<file path="src/rtl/bch_bm_iter.sv">
// Iterative inversionless Berlekamp-Massey engine for binary BCH codes over GF(2^M).
// It takes syndromes S1..S(2T-1) and returns a scaled error-locator polynomial and its degree.
// The result comes T cycles after the start edge that loads the syndromes.
//
// Ports:
//   clk        rising-edge clock
//   rst        asynchronous active-low reset
//   start      load syndromes and begin; ignored while iterating
//   syn        S1..S(2T-1), S1 in the least significant M bits
//   busy       high while iterations are in flight
//   done       one-cycle pulse; lambda/lambda_deg/fail are valid
//   lambda     Lambda_0..Lambda_T, Lambda_0 in the least significant M bits
//   lambda_deg final register length L
//   fail       the final Lambda_L coefficient is zero (uncorrectable)
module bch_bm_iter #(
    parameter int unsigned M         = 4,
    parameter int unsigned T         = 2,
    parameter logic [M:0]  PRIM_POLY = 5'b10011
) (
    input  logic                                clk,
    input  logic                                rst,
    input  logic                                start,
    input  logic [(2*T-1)*M-1:0]                syn,
    output logic                                busy,
    output logic                                done,
    output logic [(T+1)*M-1:0]                  lambda,
    output logic [$clog2(T+1)-1:0]              lambda_deg,
    output logic                                fail
);

    localparam int unsigned NS   = 2 * T - 1;
    localparam int unsigned SW   = NS * M;
    localparam int unsigned LDW  = $clog2(T + 1);
    // Internal L can reach 2T-1 before the fail check.
    localparam int unsigned LW   = $clog2(2 * T);
    localparam int unsigned RW   = (T > 1) ? $clog2(T) : 1;
    localparam logic [M-1:0] POLY_LO = PRIM_POLY[M-1:0];

    typedef enum logic [1:0] {
        IDLE = 2'd0,
        ITER = 2'd1,
        DONE = 2'd2
    } state_t;

    state_t          state_q;
    state_t          state_d;
    logic            load_c;
    logic            iter_c;
    logic            last_c;

    logic [SW-1:0]   syn_q;
    logic [M-1:0]    lam      [T+1];
    logic [M-1:0]    b        [T+1];
    logic [LW-1:0]   l;
    logic [M-1:0]    gam;
    logic [RW-1:0]   r;

    logic [M-1:0]    lam_nxt  [T+1];
    logic [M-1:0]    b_nxt    [T+1];
    logic [LW-1:0]   l_nxt;
    logic [M-1:0]    gam_nxt;
    logic [M-1:0]    delta;
    logic [M-1:0]    sel;
    logic            upd_c;
    logic            fail_c;
    int              r_i;

    // GF(2^M) polynomial-basis multiply, shift-and-add with modular reduction.
    function automatic logic [M-1:0] gf_mul(input logic [M-1:0] a, input logic [M-1:0] bb);
        logic [M-1:0] acc;
        logic [M-1:0] sh;
        acc = '0;
        sh  = a;
        for (int k = 0; k < int'(M); k++) begin
            if (bb[k]) acc = acc ^ sh;
            sh = {sh[M-2:0], 1'b0} ^ (sh[M-1] ? POLY_LO : '0);
        end
        return acc;
    endfunction

    assign r_i    = int'(r);
    assign last_c = (r == RW'(T - 1));

    // State register.
    always_ff @(posedge clk or negedge rst) begin
        if (!rst) state_q <= IDLE;
        else      state_q <= state_d;
    end

    // Next state and datapath controls.
    always_comb begin
        state_d = state_q;
        load_c  = 1'b0;
        iter_c  = 1'b0;
        case (state_q)
            IDLE: begin
                if (start) begin
                    load_c  = 1'b1;
                    state_d = ITER;
                end
            end
            ITER: begin
                iter_c = 1'b1;
                if (last_c) state_d = DONE;
            end
            DONE: begin
                if (start) begin
                    load_c  = 1'b1;
                    state_d = ITER;
                end else begin
                    state_d = IDLE;
                end
            end
            default: state_d = IDLE;
        endcase
    end

    // Discrepancy: sum of Lambda_i * S(2r+1-i) for i <= min(2r, T).
    always_comb begin
        delta = '0;
        sel   = '0;
        for (int i = 0; i <= int'(T); i++) begin
            sel = '0;
            for (int j = 0; j < int'(NS); j++) begin
                if (j == 2 * r_i - i) sel = syn_q[j*M +: M];
            end
            if (i <= 2 * r_i) delta = delta ^ gf_mul(lam[i], sel);
        end
    end

    // One inversionless iteration; Lambda and B are truncated to degree T.
    always_comb begin
        upd_c = (delta != '0) && (int'(l) <= r_i);

        lam_nxt[0] = gf_mul(gam, lam[0]);
        for (int i = 1; i <= int'(T); i++) begin
            lam_nxt[i] = gf_mul(gam, lam[i]) ^ gf_mul(delta, b[i-1]);
        end

        // B' = x*Lambda on a length change, otherwise x^2*B.
        b_nxt[0] = '0;
        b_nxt[1] = upd_c ? lam[0] : '0;
        for (int i = 2; i <= int'(T); i++) begin
            b_nxt[i] = upd_c ? lam[i-1] : b[i-2];
        end

        l_nxt   = upd_c ? LW'(2 * r_i + 1 - int'(l)) : l;
        gam_nxt = upd_c ? delta : gam;

        // A length beyond T has no stored coefficient, so it counts as zero.
        fail_c = 1'b1;
        for (int i = 0; i <= int'(T); i++) begin
            if (int'(l_nxt) == i) fail_c = (lam_nxt[i] == '0);
        end
    end

    // Working registers: load on an accepted start, otherwise step while iterating.
    always_ff @(posedge clk or negedge rst) begin
        if (!rst) begin
            syn_q <= '0;
            for (int i = 0; i <= int'(T); i++) begin
                lam[i] <= '0;
                b[i]   <= '0;
            end
            l   <= '0;
            gam <= '0;
            r   <= '0;
        end else if (load_c) begin
            syn_q <= syn;
            for (int i = 0; i <= int'(T); i++) begin
                lam[i] <= (i == 0) ? M'(1) : '0;
                b[i]   <= (i == 0) ? M'(1) : '0;
            end
            l   <= '0;
            gam <= M'(1);
            r   <= '0;
        end else if (iter_c) begin
            for (int i = 0; i <= int'(T); i++) begin
                lam[i] <= lam_nxt[i];
                b[i]   <= b_nxt[i];
            end
            l   <= l_nxt;
            gam <= gam_nxt;
            r   <= r + RW'(1);
        end
    end

    // Registered handshake and result outputs; results are held until the next completion.
    always_ff @(posedge clk or negedge rst) begin
        if (!rst) begin
            busy       <= 1'b0;
            done       <= 1'b0;
            lambda     <= '0;
            lambda_deg <= '0;
            fail       <= 1'b0;
        end else begin
            busy <= (state_d == ITER);
            done <= (state_d == DONE);
            if (iter_c && last_c) begin
                for (int i = 0; i <= int'(T); i++) begin
                    lambda[i*M +: M] <= lam_nxt[i];
                end
                lambda_deg <= LDW'(l_nxt);
                fail       <= fail_c;
            end
        end
    end

endmodule

</file>
<file path="config.mk">
export PLATFORM = asap7
export DESIGN_NAME = bch_bm_iter
export DESIGN_NICKNAME = d
export VERILOG_FILES = /design/src/rtl/bch_bm_iter.sv
export SDC_FILE = /design/constraint.sdc
export NUM_CORES = 1
export LEC_CHECK = 0
export ABC_AREA = 1
export ABC_CLOCK_PERIOD_IN_PS = 500
export BUFFER_PORTS_ARGS = -buffer_cell BUFx2_ASAP7_75t_R
export CAP_MARGIN = 20
export CORE_UTILIZATION = 61
export CORNER = TC
export CTS_CLUSTER_DIAMETER = 40
export DETAILED_ROUTE_END_ITERATION = 10
export PLACE_DENSITY = 0.82
export RECOVER_POWER = 50
export SLEW_MARGIN = 20
export SYNTH_ARGS = -nofsm -noshare
export SYNTH_HDL_FRONTEND = slang
export SYNTH_SLANG_ARGS = --single-unit
</file>
<file path="constraint.sdc">
# times in ps, capacitances in fF
create_clock -name clk -period 500 [get_ports clk]
set_input_delay 100 -clock clk [delete_from_list [all_inputs] [get_ports clk]]
set_output_delay 100 -clock clk [all_outputs]
set_load 1 [all_outputs]
</file>
==> results of run 1 <==
## routing by layer
| layer | global-route usage (%) | vias up | wire length [um] |
|---|---|---|---|
| M2 | 23.1 | 2857 | 508 |
| M5 | 1.93 | 0 | 28 |
| M1 | - | 1974 | - |
| M4 | 1.57 | 31 | 149 |
| M3 | 21.9 | 290 | 770 |
| M7 | 0 | - | 0 |
| M6 | 0 | 0 | 0 |
## final cells by class
cell class,instances,area (um^2),share of cell area (%)
Clock inverter,2,0.175,0.204
Clock buffer,6,0.583,0.682
Timing Repair Buffer,67,5.60,6.54
Sequential cell,53,20.1,23.5
Tap cell,82,2.39,2.79
Multi-Input combinational cell,436,51.3,60.0
Tie cell,53,2.32,2.71
Inverter,67,3.11,3.63
## critical path, delay by kind of cell, from the launching register on
family | cells | cell delay [ps]
AOI/OAI and AO/OA | 6 | 106
xor gates and xnor gates | 3 | 110
buffers and inverters | 4 | 92
DFF | 1 | 78
and+or+nand+nor | 5 | 84
## worst max path at each step
stage	startpoint	end	slack (ps)	cells past startpoint
6_report	last_c$_DFFE_PN0P_	lambda[9]$_DFFE_PN0P_	11	18
5_1_grt	last_c$_DFFE_PN0P_	fail$_DFFE_PN0P_	-3	17
4_1_cts	last_c$_DFFE_PN0P_	lambda[9]$_DFFE_PN0P_	3	17
3_5_place_dp	last_c$_DFFE_PN0P_	fail$_DFFE_PN0P_	0.05	17
3_3_place_gp	last_c$_DFFE_PN0P_	fail$_DFFE_PN0P_	16	17
2_1_floorplan	last_c$_DFFE_PN0P_	fail$_DFFE_PN0P_	47	18
## synthesized netlist by cell type
library cell,n,area (um^2)
OR3x1,4,0.350
BUFx2,17,1.24
XNOR2x2,27,4.33
NAND3x1,4,0.642
INVx1,61,2.67
AND3x1,13,1.14
OR2x2,1,0.0875
XOR2x2,75,12.0
BUFx6f,1,0.146
BUFx4f,2,0.233
NAND2x1,80,7.00
AOI22x1,1,0.146
AO32x1,9,1.05
OAI22x1,10,1.46
INVx3,1,0.0729
DFFASRHQNx1,53,20.1
AND2x2,5,0.437
NOR2x2,9,1.31
NOR2x1,76,6.65
BUFx12f,2,0.525
OAI21x1,34,3.97
INVx2,5,0.292
XOR2x1,6,1.05
BUFx3,8,0.700
NAND2x2,3,0.437
AO21x1,24,2.10
NOR3x1,14,2.25
OA21x2,18,1.84
TIEHIx1,1,0.0437
AO22x1,1,0.131
AOI21x1,22,2.57
## flip-flops by register name, summed over array words and instances (netlist names)
register,flops
gam,4
fail,1
lambda_deg,2
busy,1
l,2
last_c,1
syn_q,12
done,1
b,5
lambda,12
lam,12
## metrics by stage
step / worst slack [ps] / TNS, ps / power, uW
2_1_floorplan: 46.6 / 0 / 1100
3_3_place_gp: 15.8 / 0 / 1200
3_5_place_dp: 0.0488 / 0 / 1210
4_1_cts: 2.72 / 0 / 1280
5_1_grt: -3.34 / -4.89 / 1400
6_report: 11.0 / 0 / 1350
## power groups by stage
stage | combinational, uW | clock, uW | sequential [uW]
2_1_floorplan | 870 | 0 | 228
5_1_grt | 1070 | 69.5 | 258
3_5_place_dp | 954 | 0 | 256
3_3_place_gp | 943 | 0 | 256
4_1_cts | 957 | 65.6 | 252
6_report | 1030 | 64.7 | 255
## cell families (layout without fill, tap and decap cells)
group           Yosys count  count (layout)
other cells               1              53
flops                    53              53
buf+inv                  97             142
simple gates            209             209
compound gates          119             119
xor+xnor                108             108
## timing repair
| action | 4_1_cts | 5_1_grt |
|---|---|---|
| setup buffers | 0 | 10 |
| endpoints found under the setup margin | 0 | 4 |
| resized for setup | 0 | 12 |
==> flow_summary.toml, run 1 <==
[routing]
ant_nets = 0
route.detailed.drc = 0
dr.pass1.iters = 3
vias_per_cell = 6.73
vias = 5152
wirelength_um = 1460
drt_iter0_markers = 76
routedWlPerCell_um = 1.90

[critical_path]
path_class = "reg -> reg"
path_max_fanout = 7
arrival_ps = 535
crit_chain = "BUFx10, INVx6, NOR2x2, OAI21x1, XOR2x2, XOR2x2, NAND2x1, AOI21x1, NOR2x2, BUFx6f, AOI21x1, OAI21x1, XOR2x2, INVx1, OAI21x1, NAND2x2, NAND2x1, OA21x2"
cp-end-kind = "flip-flop"
crit_path_start_kind = "flip-flop"
r2r_setup_slack_ps = 11
r2r_end = "lambda[9]$_DFFE_PN0P_"
max_stage_delay_ps = 78
rr_worst_depth = 18
critPathSlowestCell = "DFFASRHQNx1"
critical_path_required_ps = 546
worstReg2RegStart = "last_c$_DFFE_PN0P_"

[sta]
drv_slew = 0
rsz0062_at_grt = "true"
period_needed_ps = 489
setup_viol_count_final = 0
tightest_slew_ps = 108
relSlewSlack_pct = 66.1
finalHoldViolCount = 0
fin_hold_ws_ps = 27.2
max_freq_mhz = 2040
fin_skew_ps = 5.20
post-route-period-util_pct = 97.8

[grt]
grt_first_pass_wirelength_um = 2270
grt_max_degree = 54
globalRouteOverflowTotal = 0
grt_pass1_vias = 4584
grtUsageTotal_pct = 10.0

[finish]
nets = 698
diodes = 0
final_common_cell = "NAND2x1"
final_cell_area_um2 = 85.6
syn2layout_area_growth_pct = 11.2
utilization_pct = 69.2
stdcell_count = 766
layout_common_cells = "NAND2x1 (77), XOR2x2 (75), NOR2x1 (73), INVx1 (59)"
nFillCells = 627
drive_gt1_share_pct = 33.2

[power]
p_seq_share_pct = 18.8
peakVddDrop_v = 0.0100
leakagePower_uw = 0.0676
p_int_uw = 654
p_sw_share_pct = 51.6
clkPwrFrac_pct = 4.8
p_per_area_mw_per_mm2 = 15800
p_sw_uw = 698
combPwrFrac_pct = 76.4

[floorplanning]
die_area_um2 = 175
die_h_um = 13.2
num_rows = 41
ios = 32
initial_core_util_pct = 62.2
core-area_um2 = 124
die-width_um = 13.2

[synthesis]
syn_area_um2 = 77.0
synth_comb_area_leader = "simple AND/OR/NAND/NOR gates"
avgSynthCellArea_um2 = 0.131
synthAdderAreaFrac_pct = 0
synth_cell_type_count = 31
ys_ff_latch = 53
seq_area_frac_synth_pct = 26.1
synth-compound-area-share_pct = 17.2
synth_simple_gate_area_share_pct = 26.4
netlist_instances = 587
synth-xor-area-share_pct = 22.6
yosysWarnings = 1

[cts]
insertion_delay_ps = 61
ctsHoldBuffers = 0
cts.sinks = 53
cts_tree = "built"
cts_buffers = 5
htreeDepth = 2
clk_pin_slew_worst_paths_ps = 32
cts.root.buffer_cell = "BUFx4"
clock_path_buffers = 2

[placement]
placedCellCount = 744
io_buffer_count = 31
gp_congestion = 0.595
dp_hpwl_um = 1150
placed_area_um2 = 83.1

[status]
status = "completed"

[flow_run]
cap_violations = 0

[hold_path]
holdCritPathClass = "in -> async"
Note: power is estimated with default switching activity, not from simulation.
==> inputs of run 2 (changes only) <==
--- a/config.mk
+++ b/config.mk
@@ -8,12 +8,11 @@
 export ABC_AREA = 1
 export ABC_CLOCK_PERIOD_IN_PS = 500
 export BUFFER_PORTS_ARGS = -buffer_cell BUFx2_ASAP7_75t_R
-export CAP_MARGIN = 20
-export CORE_UTILIZATION = 61
+export CORE_UTILIZATION = 35
 export CORNER = TC
 export CTS_CLUSTER_DIAMETER = 40
 export DETAILED_ROUTE_END_ITERATION = 10
-export PLACE_DENSITY = 0.82
+export PLACE_DENSITY = 0.55
 export RECOVER_POWER = 50
 export SLEW_MARGIN = 20
 export SYNTH_ARGS = -nofsm -noshare
==> run 2 against run 1 <==
Effect of this change: combinational power about the same; hold slack better by 25 ps; register-to-register slack better by 3 ps.
==> flow_summary.toml, run 2 (same netlist as run 1, synthesis figures left out) <==
[placement]
placed_area_um2 = 84.6
dp_hpwl_um = 1320
placedCellCount = 778
io_buffer_count = 31
gp_congestion = 0.559

[routing]
routedWlPerCell_um = 2.03
route.detailed.drc = 0
vias_per_cell = 6.48
drt_iter0_markers = 110
wirelength_um = 1610
ant_nets = 0
dr.pass1.iters = 3
vias = 5162

[finish]
final_common_cell = "NAND2x1"
layout_common_cells = "NAND2x1 (76), XOR2x2 (75), NOR2x1 (71), INVx1 (59)"
drive_gt1_share_pct = 34.7
diodes = 0
syn2layout_area_growth_pct = 14.5
nets = 703
biggestRegsByFlops = "lam x12, lambda x12, syn_q x12"
utilization_pct = 40.8
final_cell_area_um2 = 88.1
stdcell_count = 797

[critical_path]
r2r_end = "lambda_deg[0]$_DFFE_PN0P_"
crit_chain = "BUFx10, BUFx12f, OR3x1, XOR2x2, XNOR2x2, NAND2x1, AOI21x1, NOR2x2, NAND3x1, NAND2x1, XNOR2x2, BUFx3, NAND2x1, OA21x2"
max_stage_delay_ps = 77
critical_path_required_ps = 546
critPathSlowestCell = "DFFASRHQNx1"
cp_common_cell = "NAND2x1"
path_max_fanout = 11
r2r_setup_slack_ps = 14
cp-end-kind = "flip-flop"
arrival_ps = 533
crit_path_start_kind = "flip-flop"
rr_worst_depth = 14
worstReg2RegStart = "last_c$_DFFE_PN0P_"
path_class = "reg -> reg"

[grt]
grt_pass1_vias = 4726
grt_first_pass_wirelength_um = 2490
grtUsageTotal_pct = 6.99
grt_max_degree = 39
globalRouteOverflowTotal = 0

[cts]
clk_pin_slew_worst_paths_ps = 32
clock_path_buffers = 2
cts.root.buffer_cell = "BUFx4"
cts_buffers = 5
cts.sinks = 53
htreeDepth = 2
cts_tree = "built"
insertion_delay_ps = 64

[power]
total_power_uw = 1380
leakagePower_uw = 0.0699
peakVddDrop_v = 0.00439
p_per_area_mw_per_mm2 = 15700

[hold_path]
whs_endpoint = "syn_q[8]$_DFFE_PN0P_"
hp-start = "syn[8]"
holdCritPathClass = "in -> reg"
min_path_cells = 2

[sta]
post-route-period-util_pct = 97.2
fin_skew_ps = 5.07
relSlewSlack_pct = 40.4
max_freq_mhz = 2060
finalHoldViolCount = 0
drv_slew = 0
rsz0062_at_grt = "true"
setup_viol_count_final = 0
tightest_slew_ps = 191
period_needed_ps = 486

[flow_run]
cap_violations = 0

[floorplanning]
die_h_um = 16.8
ios = 32
die_area_um2 = 283
core-area_um2 = 216
num_rows = 54
die-width_um = 16.8
initial_core_util_pct = 35.7

[status]
status = "completed"
## run 2: changes by cell type in the layout (fill, tap and decap cells not counted), sizes merged
cell / change
BUF: +4
CKINVDC: +1
## run 2: how the worst max path moves through the flow
stage                  startpoint  slack [ps]  cells after the start                   endpoint
6_report       last_c$_DFFE_PN0P_          14                     14  lambda_deg[0]$_DFFE_PN0P_
5_1_grt        last_c$_DFFE_PN0P_          -2                     17      lambda[9]$_DFFE_PN0P_
4_1_cts        last_c$_DFFE_PN0P_           3                     17      lambda[9]$_DFFE_PN0P_
3_5_place_dp   last_c$_DFFE_PN0P_           5                     18           fail$_DFFE_PN0P_
3_3_place_gp   last_c$_DFFE_PN0P_          10                     17           fail$_DFFE_PN0P_
2_1_floorplan  last_c$_DFFE_PN0P_          47                     18           fail$_DFFE_PN0P_
## run 2: timing repair
item	4_1_cts	5_1_grt
hold buffers	0	0
setup buffers	0	10
endpoints found under the setup margin	0	6
resized for setup	0	24
## run 2: final cells by class
cell class / count / area (um^2)
clock buffer: 5 / 0.510
clock inverter: 3 / 0.525
fill: 1105 / 128
inverter: 67 / 3.11
multi-input combinational: 436 / 52.0
sequential: 53 / 20.1
tap: 108 / 3.15
tie: 53 / 2.32
timing repair buffer: 72 / 6.39
## run 2: worst max-delay path: cells and delay by family, from the launching register on
family | cells | cell delay (ps)
buffers and inverters | 3 | 87
flip-flops | 1 | 77
AO/OA/AOI/OAI | 2 | 43
AND/OR/NAND/NOR | 6 | 131
XOR/XNOR | 3 | 122
## run 2: power breakdown
group	switching, uW	internal (uW)	leakage [uW]
clock network	47.4	22.2	0.000978
logic	605	451	0.0603
registers	67.4	190	0.00866
## run 2: layer usage
metal	wire (um)	share of wire (%)	vias up	GRT usage, %
M1	-	-	1981	-
M2	656	41	2939	16.6
M3	833	52	211	14.5
M4	92	5.7	31	1.34
M5	32	2.0	0	1.35
M6	0	0	0	0
M7	0	0	-	0
## run 2: stage by stage
stage	hold WS, ps	setup TNS [ps]	setup WS (ps)
floorplan	59.0	0	46.6
global placement	65.3	0	10.3
detailed placement	63.7	0	5.42
CTS	51.0	0	3.20
global route	48.9	-2.49	-1.69
finish	51.8	0	13.8
==> inputs of run 3 (changes only) <==
--- a/config.mk
+++ b/config.mk
@@ -8,9 +8,10 @@
 export ABC_AREA = 1
 export ABC_CLOCK_PERIOD_IN_PS = 500
 export BUFFER_PORTS_ARGS = -buffer_cell BUFx2_ASAP7_75t_R
+export CORE_ASPECT_RATIO = 1.5
 export CORE_UTILIZATION = 35
 export CORNER = TC
-export CTS_CLUSTER_DIAMETER = 40
+export CTS_CLUSTER_DIAMETER = 25
 export DETAILED_ROUTE_END_ITERATION = 10
 export PLACE_DENSITY = 0.55
 export RECOVER_POWER = 50
==> run 3 against run 2 <==
Effect of this change: power shrank 1.2%; die area grew 0.43%; critical path depth grew 1; fmax grew 0.25%; sequential power shrank 3%; cell count grew 3.3%; sequential cell count is the same; via count shrank 1.2%; wire length grew 4.8%.
==> flow_summary.toml, run 3 (same netlist as run 1, synthesis figures left out) <==
[status]
status = "completed"

[placement]
gp_congestion = 0.556
placed_area_um2 = 85.5
io_buffer_count = 31
dp_hpwl_um = 1400

[routing]
vias = 5102
ant_nets = 0
wirelength_um = 1690
routedWlPerCell_um = 2.05
drt_iter0_markers = 74
route.detailed.drc = 0
dr.pass1.iters = 3
vias_per_cell = 6.20

[cts]
cts.sinks = 53
cts_buffers = 5
clock_path_buffers = 2
htreeDepth = 2
insertion_delay_ps = 60
cts_tree = "built"
cts.root.buffer_cell = "BUFx4"
clk_pin_slew_worst_paths_ps = 28

[sta]
finalHoldViolCount = 0
drv_slew = 0
post-route-period-util_pct = 97.0
fin_skew_ps = 4.23
relSlewSlack_pct = 32.8
setup_viol_count_final = 0
tns_ps = 0
tightest_slew_ps = 215
max_freq_mhz = 2060
period_needed_ps = 485

[grt]
grtUsageTotal_pct = 7.47
grt_pass1_vias = 4939
globalRouteOverflowTotal = 0
grt_max_degree = 41
grt_first_pass_wirelength_um = 2620

[finish]
diodes = 0
layout_common_cells = "NAND2x1 (78), XOR2x2 (75), NOR2x1 (72), INVx1 (59)"
nets = 706
final_cell_area_um2 = 87.9
drive_gt1_share_pct = 33.9
utilization_pct = 40.9
final_common_cell = "NAND2x1"
syn2layout_area_growth_pct = 14.2
biggestRegsByFlops = "lam x12, lambda x12, syn_q x12"

[critical_path]
r2r_end = "lambda[9]$_DFFE_PN0P_"
path_buf_inv = 3
r2r_setup_slack_ps = 15
crit_path_start_kind = "flip-flop"
path_class = "reg -> reg"
worstReg2RegStart = "last_c$_DFFE_PN0P_"
critPathSlowestCell = "DFFASRHQNx1"
cp-end-kind = "flip-flop"
startpoint = "last_c$_DFFE_PN0P_"
path_max_fanout = 5
cp_common_cell = "XOR2x2"
crit_chain = "BUFx3, BUFx3, NOR2x1, OA21x2, XNOR2x2, XOR2x2, XOR2x2, XOR2x1, NAND2x1, XOR2x2, INVx1, OAI21x1, NAND2x2, NAND2x1, OA21x2"
max_stage_delay_ps = 74
critical_path_required_ps = 545
arrival_ps = 530
rr_worst_depth = 15
crit_family = "XOR/XNOR gates"

[power]
p_per_area_mw_per_mm2 = 15600
peakVddDrop_v = 0.00404
leakagePower_uw = 0.0693

[floorplanning]
die_h_um = 20.2
ios = 32
num_rows = 66
die_area_um2 = 284
die-width_um = 14.1
initial_core_util_pct = 35.9
core-area_um2 = 215

[hold_path]
whs_endpoint = "syn_q[4]$_DFFE_PN0P_"
min_path_cells = 2
hp-start = "syn[4]"
holdCritPathClass = "in -> reg"

[flow_run]
cap_violations = 0
-- run 3: cell count changes in the layout (fill, tap and decap cells not counted), sizes merged --
cell     change
BUF          +5
CKINVDC      -1
INV          -2
-- run 3: report_power, final --
part | switching, uW | leakage (uW) | total, uW | internal, uW
registers | 60.7 | 0.00866 | 251 | 191
logic | 611 | 0.0597 | 1050 | 440
clock network | 37.9 | 0.000904 | 64.8 | 26.9
-- run 3: worst max-delay path by stage --
| stage | to | slack [ps] | depth (start not counted) |
|---|---|---|---|
| finish | lambda[9]$_DFFE_PN0P_ | 15 | 15 |
| global route | lambda[9]$_DFFE_PN0P_ | -1 | 17 |
| CTS | lambda[9]$_DFFE_PN0P_ | 2 | 17 |
| detailed placement | lambda[9]$_DFFE_PN0P_ | 6 | 17 |
| global placement | fail$_DFFE_PN0P_ | 14 | 18 |
| floorplan | fail$_DFFE_PN0P_ | 47 | 18 |
-- run 3: what timing repair did --
action | CTS | global route
setup endpoints to repair | 0 | 2
setup buffers | 0 | 11
resized for setup | 0 | 13
hold buffers | 0 | 0
hold endpoints to repair | 0 | 0
-- run 3: cell type report --
| type | count | area, um^2 |
|---|---|---|
| tie cells | 53 | 2.32 |
| fillers | 1106 | 127 |
| well taps | 132 | 3.85 |
| flip-flops and latches | 53 | 20.1 |
| inverters | 67 | 3.08 |
| multi-input cells | 436 | 51.3 |
| clock buffers | 7 | 0.758 |
| repair buffers | 75 | 6.46 |
-- run 3: through the flow --
stage,hold slack [ps],instances,setup WS (ps),power (uW)
finish,55.8,823,15.0,1370
global route,53.0,823,-1.00,1420
CTS,54.3,811,2.02,1320
detailed placement,62.8,804,5.59,1250
global placement,61.9,804,13.7,1250
floorplan,59.0,639,46.6,1100
-- run 3: worst register-to-register path, stage delays in order (launching register included) --
cell	delay (ps)
DFFASRHQNx1	74
BUFx3	34
BUFx3	21
NOR2x1	21
OA21x2	30
XNOR2x2	35
XOR2x2	33
XOR2x2	51
XOR2x1	38
NAND2x1	15
XOR2x2	39
INVx1	12
OAI21x1	11
NAND2x2	16
NAND2x1	14
OA21x2	25
-- run 3: layer usage --
layer,wire [um],part of all wire (%),GRT usage (%),vias to the layer above
M1,-,-,-,1991
M2,561,33,13.8,2900
M3,1030,61,18.7,171
M4,54,3.2,0.960,40
M5,44,2.6,1.84,0
M6,0,0,0,0
M7,0,0,0,-
